**config.mk**
```make
export PLATFORM = asap7
export DESIGN_NAME = run_dump_ctrl
export DESIGN_NICKNAME = d
export VERILOG_FILES = /design/src/rtl/pipe_sim_pkg.sv /design/src/rtl/dump_beat_reg.sv /design/src/rtl/run_dump_ctrl.sv
export SDC_FILE = /design/constraint.sdc
export NUM_CORES = 1
export LEC_CHECK = 0
export BUFFER_PORTS_ARGS = -buffer_cell BUFx4_ASAP7_75t_R
export CORE_ASPECT_RATIO = 0.8
export CORE_MARGIN = 3
export CORE_UTILIZATION = 49
export CORNER = BC
export CTS_CLUSTER_SIZE = 30
export DETAILED_ROUTE_END_ITERATION = 12
export PLACE_DENSITY = 0.76
export SETUP_SLACK_MARGIN = 10.0
export SLEW_MARGIN = 25
export SYNTH_ARGS = -nofsm -noshare
export SYNTH_HDL_FRONTEND = slang
export SYNTH_SLANG_ARGS = --single-unit
```
**constraint.sdc**
```tcl
# times in ps, capacitances in fF
create_clock -name clk_i -period 260 [get_ports clk_i]
set_input_delay 52 -clock clk_i [delete_from_list [all_inputs] [get_ports clk_i]]
set_output_delay 52 -clock clk_i [all_outputs]
set_load 5 [all_outputs]
```
**src/rtl/pipe_sim_pkg.sv**
```systemverilog
// Shared definitions for the run/dump controller: FSM state encoding and
// default parameter values used by the controller and its beat register.
package pipe_sim_pkg;

  typedef enum logic [1:0] {
    ST_IDLE = 2'd0,
    ST_RUN  = 2'd1,
    ST_DUMP = 2'd2,
    ST_DONE = 2'd3
  } state_e;

  localparam int DEF_DATA_W    = 32;
  localparam int DEF_NUM_REGS  = 16;
  localparam int DEF_ADDR_W    = 5;
  localparam int DEF_END_COUNT = 100;
  localparam int DEF_CNT_W     = 16;

endpackage : pipe_sim_pkg

```
**src/rtl/dump_beat_reg.sv**
```systemverilog
// Single-entry output register for the register dump stream: loads a new
// beat when empty or when the current beat is accepted, otherwise holds.
module dump_beat_reg #(
  parameter int DATA_W = 32,
  parameter int ADDR_W = 5
) (
  input  logic              clk_i,
  input  logic              rst_i,
  input  logic              load_i,
  input  logic              ready_i,
  input  logic [ADDR_W-1:0] idx_i,
  input  logic [DATA_W-1:0] data_i,
  output logic              valid_o,
  output logic [ADDR_W-1:0] idx_o,
  output logic [DATA_W-1:0] data_o
);

  logic              valid_q;
  logic [ADDR_W-1:0] idx_q;
  logic [DATA_W-1:0] data_q;

  // NOTE: sequential state uses non-blocking assignments only, so every
  // register samples pre-edge values regardless of statement order.
  always_ff @(posedge clk_i or negedge rst_i) begin
    if (!rst_i) begin
      // NOTE: the payload is reset as well as valid because the dump
      // outputs must read zero immediately on reset, not just be ignored.
      valid_q <= 1'b0;
      idx_q   <= '0;
      data_q  <= '0;
    end else if (load_i) begin
      valid_q <= 1'b1;
      idx_q   <= idx_i;
      data_q  <= data_i;
    end else if (valid_q && ready_i) begin
      valid_q <= 1'b0;
    end
  end

  assign valid_o = valid_q;
  assign idx_o   = idx_q;
  assign data_o  = data_q;

endmodule : dump_beat_reg

```
**src/rtl/run_dump_ctrl.sv**
```systemverilog
// Runs a CPU for up to END_COUNT cycles (or until halt), then freezes it and
// streams its register file out as NUM_REGS valid/ready beats.
module run_dump_ctrl
  import pipe_sim_pkg::*;
#(
  parameter int DATA_W    = DEF_DATA_W,
  parameter int NUM_REGS  = DEF_NUM_REGS,
  parameter int ADDR_W    = DEF_ADDR_W,
  parameter int END_COUNT = DEF_END_COUNT,
  parameter int CNT_W     = DEF_CNT_W
) (
  input  logic              clk_i,
  input  logic              rst_i,
  input  logic              start_i,
  input  logic              halt_i,
  output logic              cpu_rst_o,
  output logic              cpu_en_o,
  output logic [ADDR_W-1:0] rf_addr_o,
  input  logic [DATA_W-1:0] rf_data_i,
  output logic              dump_valid_o,
  input  logic              dump_ready_i,
  output logic [ADDR_W-1:0] dump_idx_o,
  output logic [DATA_W-1:0] dump_data_o,
  output logic [CNT_W-1:0]  cycle_cnt_o,
  output logic              timeout_o,
  output logic              done_o
);

  // One extra bit so the load index can reach NUM_REGS == 2**ADDR_W.
  localparam int               IDX_W    = ADDR_W + 1;
  localparam logic [IDX_W-1:0] LD_END   = IDX_W'(NUM_REGS);
  localparam logic [CNT_W-1:0] CNT_LAST = CNT_W'(END_COUNT - 1);

  state_e           state_q;
  logic             cpu_rst_q;
  logic             cpu_en_q;
  logic             timeout_q;
  logic             done_q;
  logic [CNT_W-1:0] cnt_q;
  logic [IDX_W-1:0] ld_idx_q;

  logic in_dump;
  logic ld_exhausted;
  logic beat_accept;
  logic load_en;

  assign in_dump      = (state_q == ST_DUMP);
  assign ld_exhausted = (ld_idx_q == LD_END);
  assign beat_accept  = dump_valid_o && dump_ready_i;
  assign load_en      = in_dump && !ld_exhausted && (!dump_valid_o || dump_ready_i);
  assign rf_addr_o    = in_dump ? ld_idx_q[ADDR_W-1:0] : '0;

  always_ff @(posedge clk_i or negedge rst_i) begin
    if (!rst_i) begin
      state_q   <= ST_IDLE;
      cpu_rst_q <= 1'b0;
      cpu_en_q  <= 1'b0;
      timeout_q <= 1'b0;
      done_q    <= 1'b0;
      cnt_q     <= '0;
      ld_idx_q  <= '0;
    end else begin
      unique case (state_q)
        ST_IDLE, ST_DONE: begin
          if (start_i) begin
            state_q   <= ST_RUN;
            cpu_rst_q <= 1'b1;
            cpu_en_q  <= 1'b1;
            cnt_q     <= '0;
            timeout_q <= 1'b0;
            done_q    <= 1'b0;
          end
        end
        ST_RUN: begin
          if (halt_i || (cnt_q == CNT_LAST)) begin
            // Halt takes priority, so a halt on the limit cycle is not a timeout.
            state_q   <= ST_DUMP;
            cpu_en_q  <= 1'b0;
            timeout_q <= !halt_i;
            ld_idx_q  <= '0;
          end else if (cnt_q != '1) begin
            cnt_q <= cnt_q + CNT_W'(1);
          end
        end
        ST_DUMP: begin
          if (load_en) begin
            ld_idx_q <= ld_idx_q + IDX_W'(1);
          end
          if (ld_exhausted && beat_accept) begin
            state_q <= ST_DONE;
            done_q  <= 1'b1;
          end
        end
        default: state_q <= ST_IDLE;
      endcase
    end
  end

  dump_beat_reg #(
    .DATA_W (DATA_W),
    .ADDR_W (ADDR_W)
  ) u_beat (
    .clk_i   (clk_i),
    .rst_i   (rst_i),
    .load_i  (load_en),
    .ready_i (dump_ready_i),
    .idx_i   (ld_idx_q[ADDR_W-1:0]),
    .data_i  (rf_data_i),
    .valid_o (dump_valid_o),
    .idx_o   (dump_idx_o),
    .data_o  (dump_data_o)
  );

  assign cpu_rst_o   = cpu_rst_q;
  assign cpu_en_o    = cpu_en_q;
  assign cycle_cnt_o = cnt_q;
  assign timeout_o   = timeout_q;
  assign done_o      = done_q;

endmodule : run_dump_ctrl

```
**asap7_excerpts/config.mk**
```make
# Some lines of asap7/config.mk
# A value set with ?= is a default, which the design's own settings replace.
export DONT_USE_CELLS          = *x1p*_ASAP7* *xp*_ASAP7*
export DONT_USE_CELLS          += SDF* ICG*
export PLACE_DENSITY ?= 0.60
export MIN_ROUTING_LAYER       ?= M2
export MIN_CLK_ROUTING_LAYER   ?= M4
export MAX_ROUTING_LAYER       ?= M7
```
**asap7_excerpts/tech.lef**
```lef
# Some lines of asap7/lef/asap7_tech_1x_201209.lef
LAYER M1
  TYPE ROUTING ;
  DIRECTION VERTICAL ;
  PITCH 0.036 ;
  WIDTH 0.018 ;
END M1
LAYER M2
  TYPE ROUTING ;
  DIRECTION HORIZONTAL ;
  WIDTH 0.018 ;
  PITCH 0.045 0.036 ;
END M2
LAYER M3
  TYPE ROUTING ;
  DIRECTION VERTICAL ;
  PITCH 0.036 ;
  WIDTH 0.018 ;
END M3
LAYER M4
  TYPE ROUTING ;
  DIRECTION HORIZONTAL ;
  PITCH 0.048 ;
  WIDTH 0.024 ;
END M4
LAYER M5
  TYPE ROUTING ;
  DIRECTION VERTICAL ;
  PITCH 0.048 ;
  WIDTH 0.024 ;
END M5
LAYER M6
  TYPE ROUTING ;
  DIRECTION HORIZONTAL ;
  PITCH 0.064 ;
  WIDTH 0.032 ;
END M6
LAYER M7
  TYPE ROUTING ;
  DIRECTION VERTICAL ;
  PITCH 0.064 ;
  WIDTH 0.032 ;
  TYPE ROUTING ;
  DIRECTION VERTICAL ;
END M7
# Some lines of asap7/lef/asap7sc7p5t_28_R_1x_220121a.lef
SITE asap7sc7p5t
  CLASS CORE ;
  SIZE 0.054 BY 0.270 ;
END asap7sc7p5t
```
**asap7_excerpts/setRC.tcl**
```tcl
# Some lines of asap7/setRC.tcl
# Resistance in kohm and capacitance in fF, per um of wire. Final timing uses extracted values instead.
set_layer_rc -layer M2 -resistance 4.62311E-02 -capacitance 1.84542E-01
set_layer_rc -layer M3 -resistance 3.63251E-02 -capacitance 1.53955E-01
set_layer_rc -layer M4 -resistance 2.03083E-02 -capacitance 1.89434E-01
set_layer_rc -layer M5 -resistance 1.93005E-02 -capacitance 1.71593E-01
set_layer_rc -layer M6 -resistance 1.18619E-02 -capacitance 1.76146E-01
set_layer_rc -layer M7 -resistance 1.25311E-02 -capacitance 1.47030E-01
set_wire_rc -signal -resistance 3.23151E-02 -capacitance 1.73323E-01
set_wire_rc -clock -resistance 5.13971E-02 -capacitance 1.44549E-01
```
**asap7_excerpts/cells.lib**
```liberty
/* Parts of the Liberty data used for synthesis and timing (excerpt, values as in the source).
   Cells: for some kinds of gate, the type with the most instances after synthesis of the first run.
   It also covers part of the worst setup path after layout of the first run. Some of that path's
   arcs have their delay table, in full. Units and nominal conditions, the same in each file, are
   given once. Other cells, attributes and tables are omitted. */
/* asap7/lib/NLDM/asap7sc7p5t_AO_RVT_FF_nldm_211120.lib.gz */
library (asap7sc7p5t_AO_RVT_FF_nldm_211120) {
  delay_model : table_lookup;
  capacitive_load_unit (1,ff);
  leakage_power_unit : "1pW";
  time_unit : "1ps";
  voltage_unit : "1V";
  nom_temperature : 0;
  nom_voltage : 0.77;
  operating_conditions (PVT_0P77V_0C) {
    process : 1;
    temperature : 0;
    voltage : 0.77;
  }
  cell (AO21x1_ASAP7_75t_R) {
    area : 0.08748;
    leakage_power () {
      value : 82.0151;
    }
    pin (Y) {
      direction : output;
      function : "(A1 * A2) + (B)";
    }
    pin (A1) {
      direction : input;
      capacitance : 0.620008;
    }
    pin (A2) {
      direction : input;
      capacitance : 0.634173;
    }
    pin (B) {
      direction : input;
      capacitance : 0.634463;
    }
  }
}
/* asap7/lib/NLDM/asap7sc7p5t_INVBUF_RVT_FF_nldm_220122.lib.gz */
library (asap7sc7p5t_INVBUF_RVT_FF_nldm_211120) {
  lu_table_template (delay_template_7x7_x1) {
    variable_1 : input_net_transition;
    variable_2 : total_output_net_capacitance;
  }
  cell (BUFx4_ASAP7_75t_R) {
    area : 0.10206;
    pin (Y) {
      direction : output;
      function : "A";
      timing () {
        related_pin : "A";
        timing_sense : positive_unate;
        timing_type : combinational;
        cell_fall (delay_template_7x7_x1) {
          index_1 ("5, 10, 20, 40, 80, 160, 320");
          index_2 ("2.88, 5.76, 11.52, 23.04, 46.08, 92.16, 184.32");
          values ( \
            "18.9473, 21.5124, 25.7711, 33.1743, 46.9534, 73.9535, 127.789", \
            "20.4529, 23.065, 27.3391, 34.754, 48.5328, 75.5265, 129.343", \
            "23.9217, 26.5185, 30.7907, 38.1769, 51.9492, 78.9506, 132.736", \
            "30.1347, 32.7855, 37.0947, 44.4477, 58.1987, 85.1778, 138.958", \
            "38.9961, 41.8456, 46.309, 53.9355, 67.826, 94.7909, 148.461", \
            "51.3636, 54.4924, 59.4302, 67.4496, 81.4959, 108.576, 162.229", \
            "68.7158, 72.2414, 77.7109, 86.2596, 100.606, 127.462, 180.908" \
          );
        }
      }
    }
    pin (A) {
      direction : input;
      capacitance : 0.581966;
    }
  }
  cell (INVx1_ASAP7_75t_R) {
    area : 0.04374;
    leakage_power () {
      value : 32.6162;
    }
    pin (Y) {
      direction : output;
      function : "!A";
    }
    pin (A) {
      direction : input;
      capacitance : 0.683716;
    }
  }
}
/* asap7/lib/NLDM/asap7sc7p5t_SEQ_RVT_FF_nldm_220123.lib */
library (asap7sc7p5t_SEQ_RVT_FF_nldm_220123) {
  lu_table_template (delay_template_7x7) {
    variable_1 : input_net_transition;
    variable_2 : total_output_net_capacitance;
  }
  cell (DFFASRHQNx1_ASAP7_75t_R) {
    area : 0.37908;
    leakage_power () {
      value : 190.671;
    }
    pin (QN) {
      direction : output;
      function : "IQN";
      timing () {
        related_pin : "CLK";
        timing_sense : non_unate;
        timing_type : rising_edge;
        cell_fall (delay_template_7x7) {
          index_1 ("5, 10, 20, 40, 80, 160, 320");
          index_2 ("0.72, 1.44, 2.88, 5.76, 11.52, 23.04, 46.08");
          values ( \
            "36.5224, 40.4407, 46.7566, 56.3899, 71.9257, 99.6584, 153.253", \
            "38.0546, 41.9779, 48.2945, 57.9249, 73.4601, 101.169, 154.744", \
            "40.8568, 44.7739, 51.0991, 60.73, 76.2625, 103.966, 157.508", \
            "45.0069, 48.9207, 55.2367, 64.8754, 80.4174, 108.155, 161.747", \
            "50.5199, 54.4289, 60.7485, 70.3828, 85.9414, 113.695, 167.257", \
            "57.7569, 61.6462, 67.9493, 77.5765, 93.1119, 120.851, 174.49", \
            "66.8251, 70.6945, 76.9778, 86.5942, 102.135, 129.85, 183.41" \
          );
        }
      }
    }
    pin (CLK) {
      direction : input;
      capacitance : 0.503152;
    }
    pin (D) {
      direction : input;
      capacitance : 0.623429;
    }
    pin (RESETN) {
      direction : input;
      capacitance : 0.802909;
    }
    pin (SETN) {
      direction : input;
      capacitance : 1.16446;
    }
    ff (IQN,IQNN) {
      clear : "!SETN";
      clocked_on : "CLK";
      next_state : "!D";
      preset : "!RESETN";
    }
  }
}
```
Yosys cells after proc, flatten, opt, wreduce, memory -nomap -nowiden
Cells that the tools add are included.
{"block": "totals", "latchBits": 0, "register_bits": 66, "output_inout_bits": 63, "in_bits": 37, "n_memories": 0, "ram_bits": 0, "wordCells": 67, "romBits": 0}
{"block": "op_classes", "mul": 0, "shift": 0, "n_div": 0, "eq_ne": 12, "n_mux": 22, "n_bitwise": 0, "n_addsub": 2, "order_cmp": 0, "reduce_logical": 21}
{"op": "16-bit two-way mux", "count": 3}
{"op": "16-bit one-hot mux with 2 select lines", "count": 1}
{"op": "16-bit by 1-bit adder with 16-bit output, second input constant", "count": 1}
{"op": "16-bit by 7-bit == test with 1-bit output, second input constant", "count": 1}
{"op": "16-bit inequality test, second input constant", "count": 1}
{"op": "6-bit two-way mux", "count": 2}
{"op": "6-bit one-hot mux with 2 select lines", "count": 1}
{"op": "3-bit AND reduction", "count": 4}
{"op": "2-bit inequality test, second input constant", "count": 4}
{"op": "2-bit nonzero test", "count": 4}
{"op": "1-bit two-way mux", "count": 7}
{"op": "6-bit by 1-bit adder with 6-bit output, second input constant", "count": 1}
{"op": "6-bit by 5-bit == test with 1-bit output, second input constant", "count": 1}
{"op": "2-bit two-way mux", "count": 3}
{"op": "1-bit one-hot mux with 2 select lines", "count": 3}
{"op": "2-bit one-hot mux with 3 select lines", "count": 1}
{"op": "5-bit two-way mux", "count": 1}
{"op": "2-bit == test, second input constant", "count": 2}
{"op": "1-bit logical AND", "count": 4}
{"op": "2-bit by 1-bit inequality test with 1-bit output, second input constant", "count": 2}
{"op": "4-bit AND reduction", "count": 1}
{"op": "1-bit logical NOT", "count": 3}
{"op": "2-bit by 1-bit == test with 1-bit output, second input constant", "count": 1}
{"op": "2-bit logical NOT", "count": 1}
{"op": "other kinds (3)", "count": 4}

Depth between registers and ports, before layout
Gate-level depths: netlist of the first run.
{"block": "logic_depth", "word_depth": 6, "depth_mapped": 8, "depth_no_buf": 6}

By module
A second synthesis of the first run with hierarchy kept.
{"block": "hier_totals", "cells_unflattened": 367, "hier_area_um2": 51.234}
{"module": "run_dump_ctrl", "seq_area_each_um2": 10.614, "area_each_um2": 27.133, "cells_per_inst": 206, "n_inst": 1}
{"module": "dump_beat_reg", "seq_area_each_um2": 14.405, "area_each_um2": 24.101, "cells_per_inst": 161, "n_inst": 1}

Worst setup path before layout of the first run
OpenSTA, ideal clock, no wires.
{"block": "synth_path", "kind": "register to register", "startpoint": "register cnt_q[2], in the netlist cycle_cnt_o[2]", "endpoint": "register cnt_q[3], in the netlist cycle_cnt_o[3]", "arrival_ps": 227.8, "required_time_ps": 245.4, "n_path_buf": 2, "period_less_slack_ps": 242.4, "path_stages_with_launch": 9, "setup_slack_ps": 17.6, "cell_sequence": "DFFASRHQNx1 -> OR5x1 -> BUFx6f -> OR4x1 -> OR2x2 -> AOI21x1 -> BUFx6f -> AO21x1 -> AND2x2"}
{"block": "synth_between", "elab_chain_len": 4, "elab_cells_between_ends": 10, "classes_between": "add/sub: 1; eq/ne: 4; mux: 3; reduce/logical: 2"}
{"item": "from (decl)", "line": "run_dump_ctrl.sv:39", "text": "logic [CNT_W-1:0] cnt_q;"}
{"item": "from (signal assigned)", "line": "run_dump_ctrl.sv:82", "text": "cnt_q <= cnt_q + CNT_W'(1);"}
{"item": "16-bit by 1-bit adder with 16-bit output / 16-bit by 7-bit == test with 1-bit output (equally long branches)", "line": "run_dump_ctrl.sv:82, run_dump_ctrl.sv:75"}
{"item": "16-bit two-way mux / 1-bit logical OR (equally long branches)", "line": "run_dump_ctrl.sv:81, run_dump_ctrl.sv:75"}
{"item": "16-bit two-way mux / 2-bit inequality test (equally long branches)"}
{"item": "16-bit one-hot mux with 2 select lines / 4-bit AND reduction (equally long branches)"}
Parallel ways exist; a longest one is shown, timed or not. The select of a mux whose other input is x is not followed.
A chain may end at the register's enable or synchronous reset.

Worst setup path after layout of the first run
{"block": "layout_path", "startpoint": "register state_q[0]", "endpoint": "output port rf_addr_o[3]"}
{"block": "layout_between", "elab_chain_len": 2}
{"item": "from (decl)", "line": "run_dump_ctrl.sv:34", "text": "state_e state_q;"}
{"item": "from (signal assigned)", "line": "run_dump_ctrl.sv:55", "text": "state_q <= ST_IDLE;"}
{"item": "from (signal assigned)", "line": "run_dump_ctrl.sv:66", "text": "state_q <= ST_RUN;"}
{"item": "from (signal assigned)", "line": "run_dump_ctrl.sv:77", "text": "state_q <= ST_DUMP;"}
{"item": "2-bit == test", "line": "run_dump_ctrl.sv:47", "text": "assign in_dump = (state_q == ST_DUMP);"}
{"item": "5-bit two-way mux", "line": "run_dump_ctrl.sv:51", "text": "assign rf_addr_o = in_dump ? ld_idx_q[ADDR_W-1:0] : '0;"}
{"item": "to (decl)", "line": "run_dump_ctrl.sv:18", "text": "output logic [ADDR_W-1:0] rf_addr_o,"}
No other way between the ends.

Use of the excerpt's cells after synthesis of the first run
{"cell": "INVx1", "count": 69, "total_area_um2": 3.018}
{"cell": "DFFASRHQNx1", "count": 66, "total_area_um2": 25.019}
{"cell": "AO21x1", "count": 52, "total_area_um2": 4.549}
{"cell": "types not in the excerpt (25)", "count": 162, "total_area_um2": 15.659}
{"cell": "total", "count": 349, "total_area_um2": 48.245}

Cell delays on the worst setup path of the routed design of the first run
Loads are pin plus wire capacitance. Wire resistance can move a delay away from a plain table lookup.
{"block": "layout_path_start", "kind": "register to output", "launch_clock_arrival_ps": 45.0}
{"cell": "DFFASRHQNx1", "pins": "CLK->QN", "edges": "rise->fall", "wire_delay_in_ps": 0.0, "input_transition_ps": 15.3, "fanout": 3, "output_load_fF": 3.06, "arc_delay_ps": 50.2, "t_out_ps": 95.2}
{"cell": "BUFx3", "pins": "A->Y", "edges": "fall->fall", "wire_delay_in_ps": 0.5, "input_transition_ps": 28.4, "fanout": 10, "output_load_fF": 7.93, "arc_delay_ps": 24.7, "t_out_ps": 120.3}
{"cell": "NAND2x1", "pins": "B->Y", "edges": "fall->rise", "wire_delay_in_ps": 0.5, "input_transition_ps": 17.8, "fanout": 6, "output_load_fF": 6.81, "arc_delay_ps": 26.4, "t_out_ps": 147.2}
{"cell": "NOR2x1", "pins": "B->Y", "edges": "rise->fall", "wire_delay_in_ps": 1.4, "input_transition_ps": 48.9, "fanout": 1, "output_load_fF": 0.76, "arc_delay_ps": 12.0, "t_out_ps": 160.6}
{"cell": "BUFx4", "pins": "A->Y", "edges": "fall->fall", "wire_delay_in_ps": 0.1, "input_transition_ps": 13.7, "fanout": 1, "output_load_fF": 5.45, "arc_delay_ps": 23.6, "t_out_ps": 184.3}
{"block": "layout_path_end", "arrival_ps": 185.3, "required_time_ps": 208.0, "setup_slack_ps": 22.7}

==> results of run 1 <==
==> registers in the layout, summed over array words and instances, names as in the netlist <==
register and count:
cpu_rst_o 1, ld_idx_q 6, done_o 1, cpu_en_o 1, timeout_o 1, u_beat.data_o 32
u_beat.valid_o 1, u_beat.idx_o 5, cycle_cnt_o 16, state_q 2
==> layout by cell type, fill, tap and decap left out, types with 12 or more instances in the layout <==
cell	Yosys	final
OR3x1	12	12
AND2x2	43	43
INVx1	69	69
TIEHIx1	1	66
DFFASRHQNx1	66	66
AO21x1	52	52
AND3x1	14	14
BUFx3	0	17
BUFx4	0	108
==> power breakdown <==
part           switching, mW  internal [mW]
registers             0.0604          0.538
logic                  0.658          0.550
clock network          0.140          0.158
==> worst paths after layout <==
path	end	slack, ps	start
worst max-delay path	rf_addr_o[3]	23	state_q[0]
worst min-delay path	u_beat.valid_o	16	dump_ready_i
worst max register to register	cycle_cnt_o[12]	28	cycle_cnt_o[3]
worst min register to register	u_beat.idx_o[0]	40	u_beat.idx_o[0]
max in group asynchronous	cycle_cnt_o[5]	200	rst_i
min in group asynchronous	u_beat.data_o[26]	20	rst_i
==> cell usage after synthesis <==
| library cell | n | area [µm²] |
|---|---|---|
| INVx2 | 1 | 0.0583 |
| OR5x1 | 3 | 0.350 |
| TIEHIx1 | 1 | 0.0437 |
| OA21x2 | 11 | 1.12 |
| BUFx2 | 14 | 1.02 |
| AND3x1 | 14 | 1.22 |
| NOR3x1 | 1 | 0.160 |
| MAJx2 | 1 | 0.131 |
| AOI21x1 | 4 | 0.467 |
| AO21x1 | 52 | 4.55 |
| AND4x1 | 7 | 0.714 |
| OAI21x1 | 11 | 1.28 |
| OR4x1 | 2 | 0.204 |
| AND5x1 | 1 | 0.117 |
| AND2x2 | 43 | 3.76 |
| XNOR2x2 | 3 | 0.481 |
| OA211x2 | 5 | 0.583 |
| NAND2x1 | 9 | 0.787 |
| OR3x1 | 12 | 1.05 |
| OR2x2 | 4 | 0.350 |
| OR3x4 | 3 | 0.394 |
| OA22x2 | 1 | 0.146 |
| NOR2x1 | 6 | 0.525 |
| INVx1 | 69 | 3.02 |
| BUFx6f | 2 | 0.292 |
| OAI22x1 | 2 | 0.292 |
| OR3x2 | 1 | 0.102 |
| DFFASRHQNx1 | 66 | 25.0 |
==> layout make-up <==
type                       instances  share of cell area [%]
timing repair buffer             119                    18.4
multi-input combinational        196                    28.7
clock buffer                      12                    2.38
tap                               62                    2.76
tie                               66                    4.41
inverter                          70                    4.70
sequential                        66                    38.2
clock inverter                     3                   0.379
==> metrics by stage <==
stage                     cells  hold slack [ps]  instance area [µm²]  power [mW]  setup slack (ps)
after floorplan             414             35.1                 51.1        1.43              17.6
after global placement      574             39.4                 63.1        1.78              13.2
after detailed placement    574             40.0                 63.1        1.78              10.2
after CTS                   594             14.2                 65.4        2.12              23.0
after global routing        594             13.8                 65.4        2.18              15.3
final                       594             15.8                 65.4        2.10              22.7
==> kinds of logic (layout without fill, tap and decap cells) <==
| group | Yosys count | after routing | share of synthesized area [%] |
|---|---|---|---|
| fa+ha+maj | 1 | 1 | 0.272 |
| compound gates | 86 | 86 | 17.5 |
| buf+inv | 86 | 204 | 9.10 |
| simple gates | 106 | 106 | 20.2 |
| xor+xnor | 3 | 3 | 0.997 |
| other cells | 1 | 66 | 0.0907 |
| flops | 66 | 66 | 51.9 |
==> metal layers <==
metal  up-vias  track usage, %  share of wire [%]
M4          76            3.07                 14
M1        1410               -                  -
M7           -               0                  0
M2        1984            12.8                 35
M5           2            3.19                8.2
M3         278            10.5                 43
M6           0               0                  0
==> summary.md, run 1 <==
| Metric | Value |
|---|---|
| Antenna Violating Nets Remaining | `0` |
| VDD IR-drop max | `about 0.014 V` |
| WL/cell | `2.14 µm` |
| Levels on crit path | `4` |
| Register Area | `roughly 25 µm²` |
| Clock sink total | `between 60 and 70` |
| Clk_skew | `between 2 and 3 ps` |
| Synth warnings | `1` |
| Row cnt | `31` |
| #FFs+latches synth | `66` |
| Pwr Density | `between 30000 and 40000 mW/mm²` |
| First-pass GRT wire length | `slightly below 2000 µm` |
| CP Data Required Time | `208 ps` |
| CP max FO | `10` |
| Deepest level of the CTS H-tree | `3` |
| Critical path endpoint category | `output pin` |
| Ant diodes | `0` |
| Tcrit/Tclk final | `91.3%` |
| Worst path cell trace | `BUFx3 -> NAND2x1 -> NOR2x1 -> BUFx4` |
| Fillers | `500` |
| Post-CTS sizing | `0` |
| Routed vias/inst | `6.31` |
| Netlist cell types | `28` |
| Total CTS buffers | `9` |
| Ports | `100` |
| RSZ-0062 raised after global routing | `no` |
| Vert. Die Dim | `approximately 15 µm` |
| Layout net count | `between 500 and 600` |
| Slew margin rel. | `between 50% and 60%` |
| Number of global-route vias before repair | `about 3500` |
| Post-CTS Setup Bufs | `5` |
| Fin. Hold Viols | `0` |
| Synth-to-Final Area Change | `35.6%` |
| WHS Path Cells | `2` |
| Syn_area_per_cell | `0.138 µm²` |
| GPL Wtd Cong | `0.573` |
| TritonCTS clock tree | `done` |
| P_leak | `approximately 35 nW` |
| Detailed-routed wire length on M3 | `around 550 µm` |
| CP max stage delay | `approximately 50 ps` |
| Total gr overflow | `0` |
| Die W | `17.1 µm` |
| Critical path type | `reg -> out` |
| Run status | `complete, no violations` |
| Fmax | `4210 MHz` |
| Multi-input logic area | `18.8 µm²` |
| Largest net degree at the start of global routing | `67` |
| Die area | `approximately 250 µm²` |
| Layout cell share with drive strength beyond 1 | `between 30% and 40%` |
| Max-cap violations | `0` |
| Post-Route WL | `1270 µm` |
| Total GRT Usage | `5.99%` |
| Initial Utilization | `52.3%` |
| Mapped Area | `48.2 µm²` |
| DRC | `0` |
| Tmin final | `around 240 ps` |
| Worst-margin pin slew | `132 ps` |
| Critical path startpoint category | `flop` |
| Cells after Synth | `349` |
| Slew Viols, Final | `0` |
| Post-CTS Hold Fix Bufs | `0` |
| Hold WC Path Type | `in -> reg` |
| M2 wire length | `445 µm` |
| Final setup violation count | `0` |
| Reg2Reg Depth | `5` |
| M4 Wirelength | `173 µm` |
| Deepest clock path buffer count | `2` |
| Hpwl dp | `1010 µm` |
| First-pass DRT Iterations | `2` |
| Vias | `approximately 3800` |
| Worst-Skew Late Latency | `46 ps` |
| Core area | `92.2 µm²` |
| Root buf cell | `BUFx4` |
| CP delay by family, top | `flip-flops` |
| Final core occ | `between 70% and 80%` |
| CP max stage cell | `DFFASRHQNx1` |
| Clock-pin slew on the worst setup and hold paths | `16 ps` |
| Drt initial violations | `131` |
| Bufs and invs on worst path | `2` |
| Setup TNS | `0 ps` |
| PortBufs | `99` |
| Critical Path AT | `185 ps` |
| Sequential-to-total area share from yosys stat | `51.9%` |
Power figures use the tool's default switching activity.
==> run 2: changes to the inputs <==
--- a/config.mk
+++ b/config.mk
@@ -12,6 +12,7 @@
 export CORNER = BC
 export CTS_CLUSTER_SIZE = 30
 export DETAILED_ROUTE_END_ITERATION = 12
+export MAX_ROUTING_LAYER = M5
 export PLACE_DENSITY = 0.76
 export SETUP_SLACK_MARGIN = 10.0
 export SLEW_MARGIN = 25
==> run 2 against run 1 <==
Net effect: wire length down 2.5%; sequential cell count unchanged; register-to-register slack worse by 6 ps; via count down 1.5%; global-route usage up 1.6 points; power down 2.1%.
==> summary.md, run 2 (synthesis gave the netlist of run 1 again) <==
| Metric | Value |
|---|---|
| Run status | `complete, no violations` |
| Layout net count | `564 (-0.18%)` |
| VDD IR-drop max | `0.0132 V (-4.1%)` |
| DRC | `0 (unchanged)` |
| Slew margin rel. | `60.0% (+1.4 points)` |
| Placed Instances | `574 (unchanged)` |
| Clk_skew | `3.12 ps (+0.419 ps)` |
| Ant diodes | `0 (unchanged)` |
| First-pass DRT Iterations | `3 (+1)` |
| Layout cell share with drive strength beyond 1 | `38.9% (unchanged)` |
| Critical Path AT | `280 ps (+95 ps)` |
| Root buf cell | `BUFx4` |
| Most frequent cells in the layout | `BUFx4, INVx1, DFFASRHQNx1, TIEHIx1, AO21x1` |
| Worst-Skew Late Latency | `46 ps (about the same)` |
| Synth-to-Final Area Change | `34.9%` |
| Die W | `17.1 µm (unchanged)` |
| Critical path startpoint category | `flop` |
| CP max stage delay | `52 ps (+2 ps)` |
| Routed vias/inst | `6.22 (-1.5%)` |
| Fillers | `520 (+4.0%)` |
| Initial Utilization | `52.3% (unchanged)` |
| Vert. Die Dim | `14.9 µm (unchanged)` |
| Total GRT Usage | `7.55% (+1.6 points)` |
| Clock-pin slew on the worst setup and hold paths | `16 ps (about the same)` |
| Tcrit/Tclk final | `91.7% (+0.40 points)` |
| Tmin final | `238 ps (+1.04 ps)` |
| Core area | `92.2 µm² (unchanged)` |
| Largest register FFs | `32 (unchanged)` |
| Finished Layout Cells | `594 (unchanged)` |
| Final setup violation count | `0 (unchanged)` |
| Worst-margin pin slew | `128 ps (-4.55 ps)` |
| Pwr Density | `31600 mW/mm² (-1.6%)` |
| Commonest non-fill, non-tap cell in the layout | `BUFx4` |
| Fin. Hold Viols | `0 (unchanged)` |
| Post-Route WL | `1240 µm (-2.5%)` |
| Worst path cell trace | `OR5x1 -> OR4x1 -> OR2x2 -> AOI21x1 -> BUFx6f -> BUFx3 -> OAI21x1 -> OA211x2` |
| Vias | `3693 (-1.5%)` |
| Largest net degree at the start of global routing | `67 (unchanged)` |
| Critical path endpoint category | `flop` |
| Antenna Violating Nets Remaining | `0 (unchanged)` |
| P_leak | `34.3 nW (-1.2%)` |
| Setup TNS | `0 ps (unchanged)` |
| WL/cell | `2.08 µm (-2.5%)` |
| CP max FO | `10 (unchanged)` |
| Number of global-route vias before repair | `3379 (-3.9%)` |
| Die area | `254 µm² (unchanged)` |
| Row cnt | `31 (unchanged)` |
| CP Data Required Time | `302 ps (+94 ps)` |
| Deepest clock path buffer count | `2 (unchanged)` |
| Max-cap violations | `0 (unchanged)` |
| Critical path type | `reg -> reg` |
| RSZ-0062 raised after global routing | `no` |
| Drt initial violations | `109 (-17%)` |
| GPL Wtd Cong | `0.630 (+9.9%)` |
| Hpwl dp | `992 µm (-1.5%)` |
| CP delay by family, top | `simple AND/OR/NAND/NOR gates` |
| Slew Viols, Final | `0 (unchanged)` |
| CP max stage cell | `DFFASRHQNx1` |
| Clock sink total | `66 (unchanged)` |
| Total gr overflow | `0 (unchanged)` |
| Deepest level of the CTS H-tree | `3 (unchanged)` |
| Ports | `100 (unchanged)` |
| First-pass GRT wire length | `1880 µm (-3.2%)` |
| Bufs and invs on worst path | `2 (unchanged)` |
| Fmax | `4200 MHz (-0.43%)` |
| TritonCTS clock tree | `done` |
| Hold WC Path Type | `in -> reg` |
| Post-CTS Hold Fix Bufs | `0 (unchanged)` |
| PortBufs | `99 (unchanged)` |
| Total CTS buffers | `9 (unchanged)` |
-- run 2: final timing paths --
check                           startpoint                 to  slack (ps)  cells past startpoint
min in group asynchronous            rst_i  u_beat.data_o[26]          22                      1
hold / removal                dump_ready_i     u_beat.valid_o          15                      2
max in group asynchronous            rst_i     cycle_cnt_o[5]         202                      1
setup reg to reg            cycle_cnt_o[3]     cycle_cnt_o[1]          22                      8
setup / recovery            cycle_cnt_o[3]     cycle_cnt_o[1]          22                      8
hold reg to reg            u_beat.idx_o[0]    u_beat.idx_o[0]          39                      1
-- run 2: routing by layer --
metal  vias to the layer above  track usage (%)  wire length [µm]
M7                           -                -                 0
M6                           0                -                 0
M5                           0             2.64                90
M4                          79             2.73               162
M3                         252             10.2               538
M2                        1953             13.0               447
M1                        1409                -                 -
-- run 2: repair_timing --
action	in CTS	in global routing
hold endpoints to repair	0	0
setup buffers	4	0
gates resized for setup	0	0
endpoints found under the setup margin	3	0
-- run 2: power breakdown --
group	switching (mW)	internal (mW)	leakage, nW	total (mW)
sequential	0.0591	0.538	7.31	0.597
combinational	0.653	0.542	25.8	1.19
clock	0.141	0.126	1.21	0.267
total	0.853	1.21	34.3	2.06
-- run 2: metrics by stage --
stage                     hold WS [ps]  instance area, µm²  worst slack [ps]  utilization [%]  power [mW]
after floorplan                   35.1                51.1              17.6                -        1.43
after global placement            39.4                63.1              13.2             68.4        1.78
after detailed placement          39.6                63.1              10.9             68.4        1.78
after CTS                         14.1                65.1              23.9             70.6        2.08
after global routing              12.5                65.1              16.4             70.6        2.14
final                             15.5                65.1              21.7             70.6        2.06
-- run 2: area by class of cell --
class / instances / area [µm²] / share of cell area, %
flip-flops and latches: 66 / 25.0 / 38.4
clock inverters: 4 / 0.306 / 0.471
repair buffers: 118 / 11.9 / 18.3
clock buffers: 12 / 1.30 / 1.99
multi-input cells: 196 / 18.8 / 28.9
tie cells: 66 / 2.89 / 4.44
well taps: 62 / 1.81 / 2.78
inverters: 70 / 3.08 / 4.73
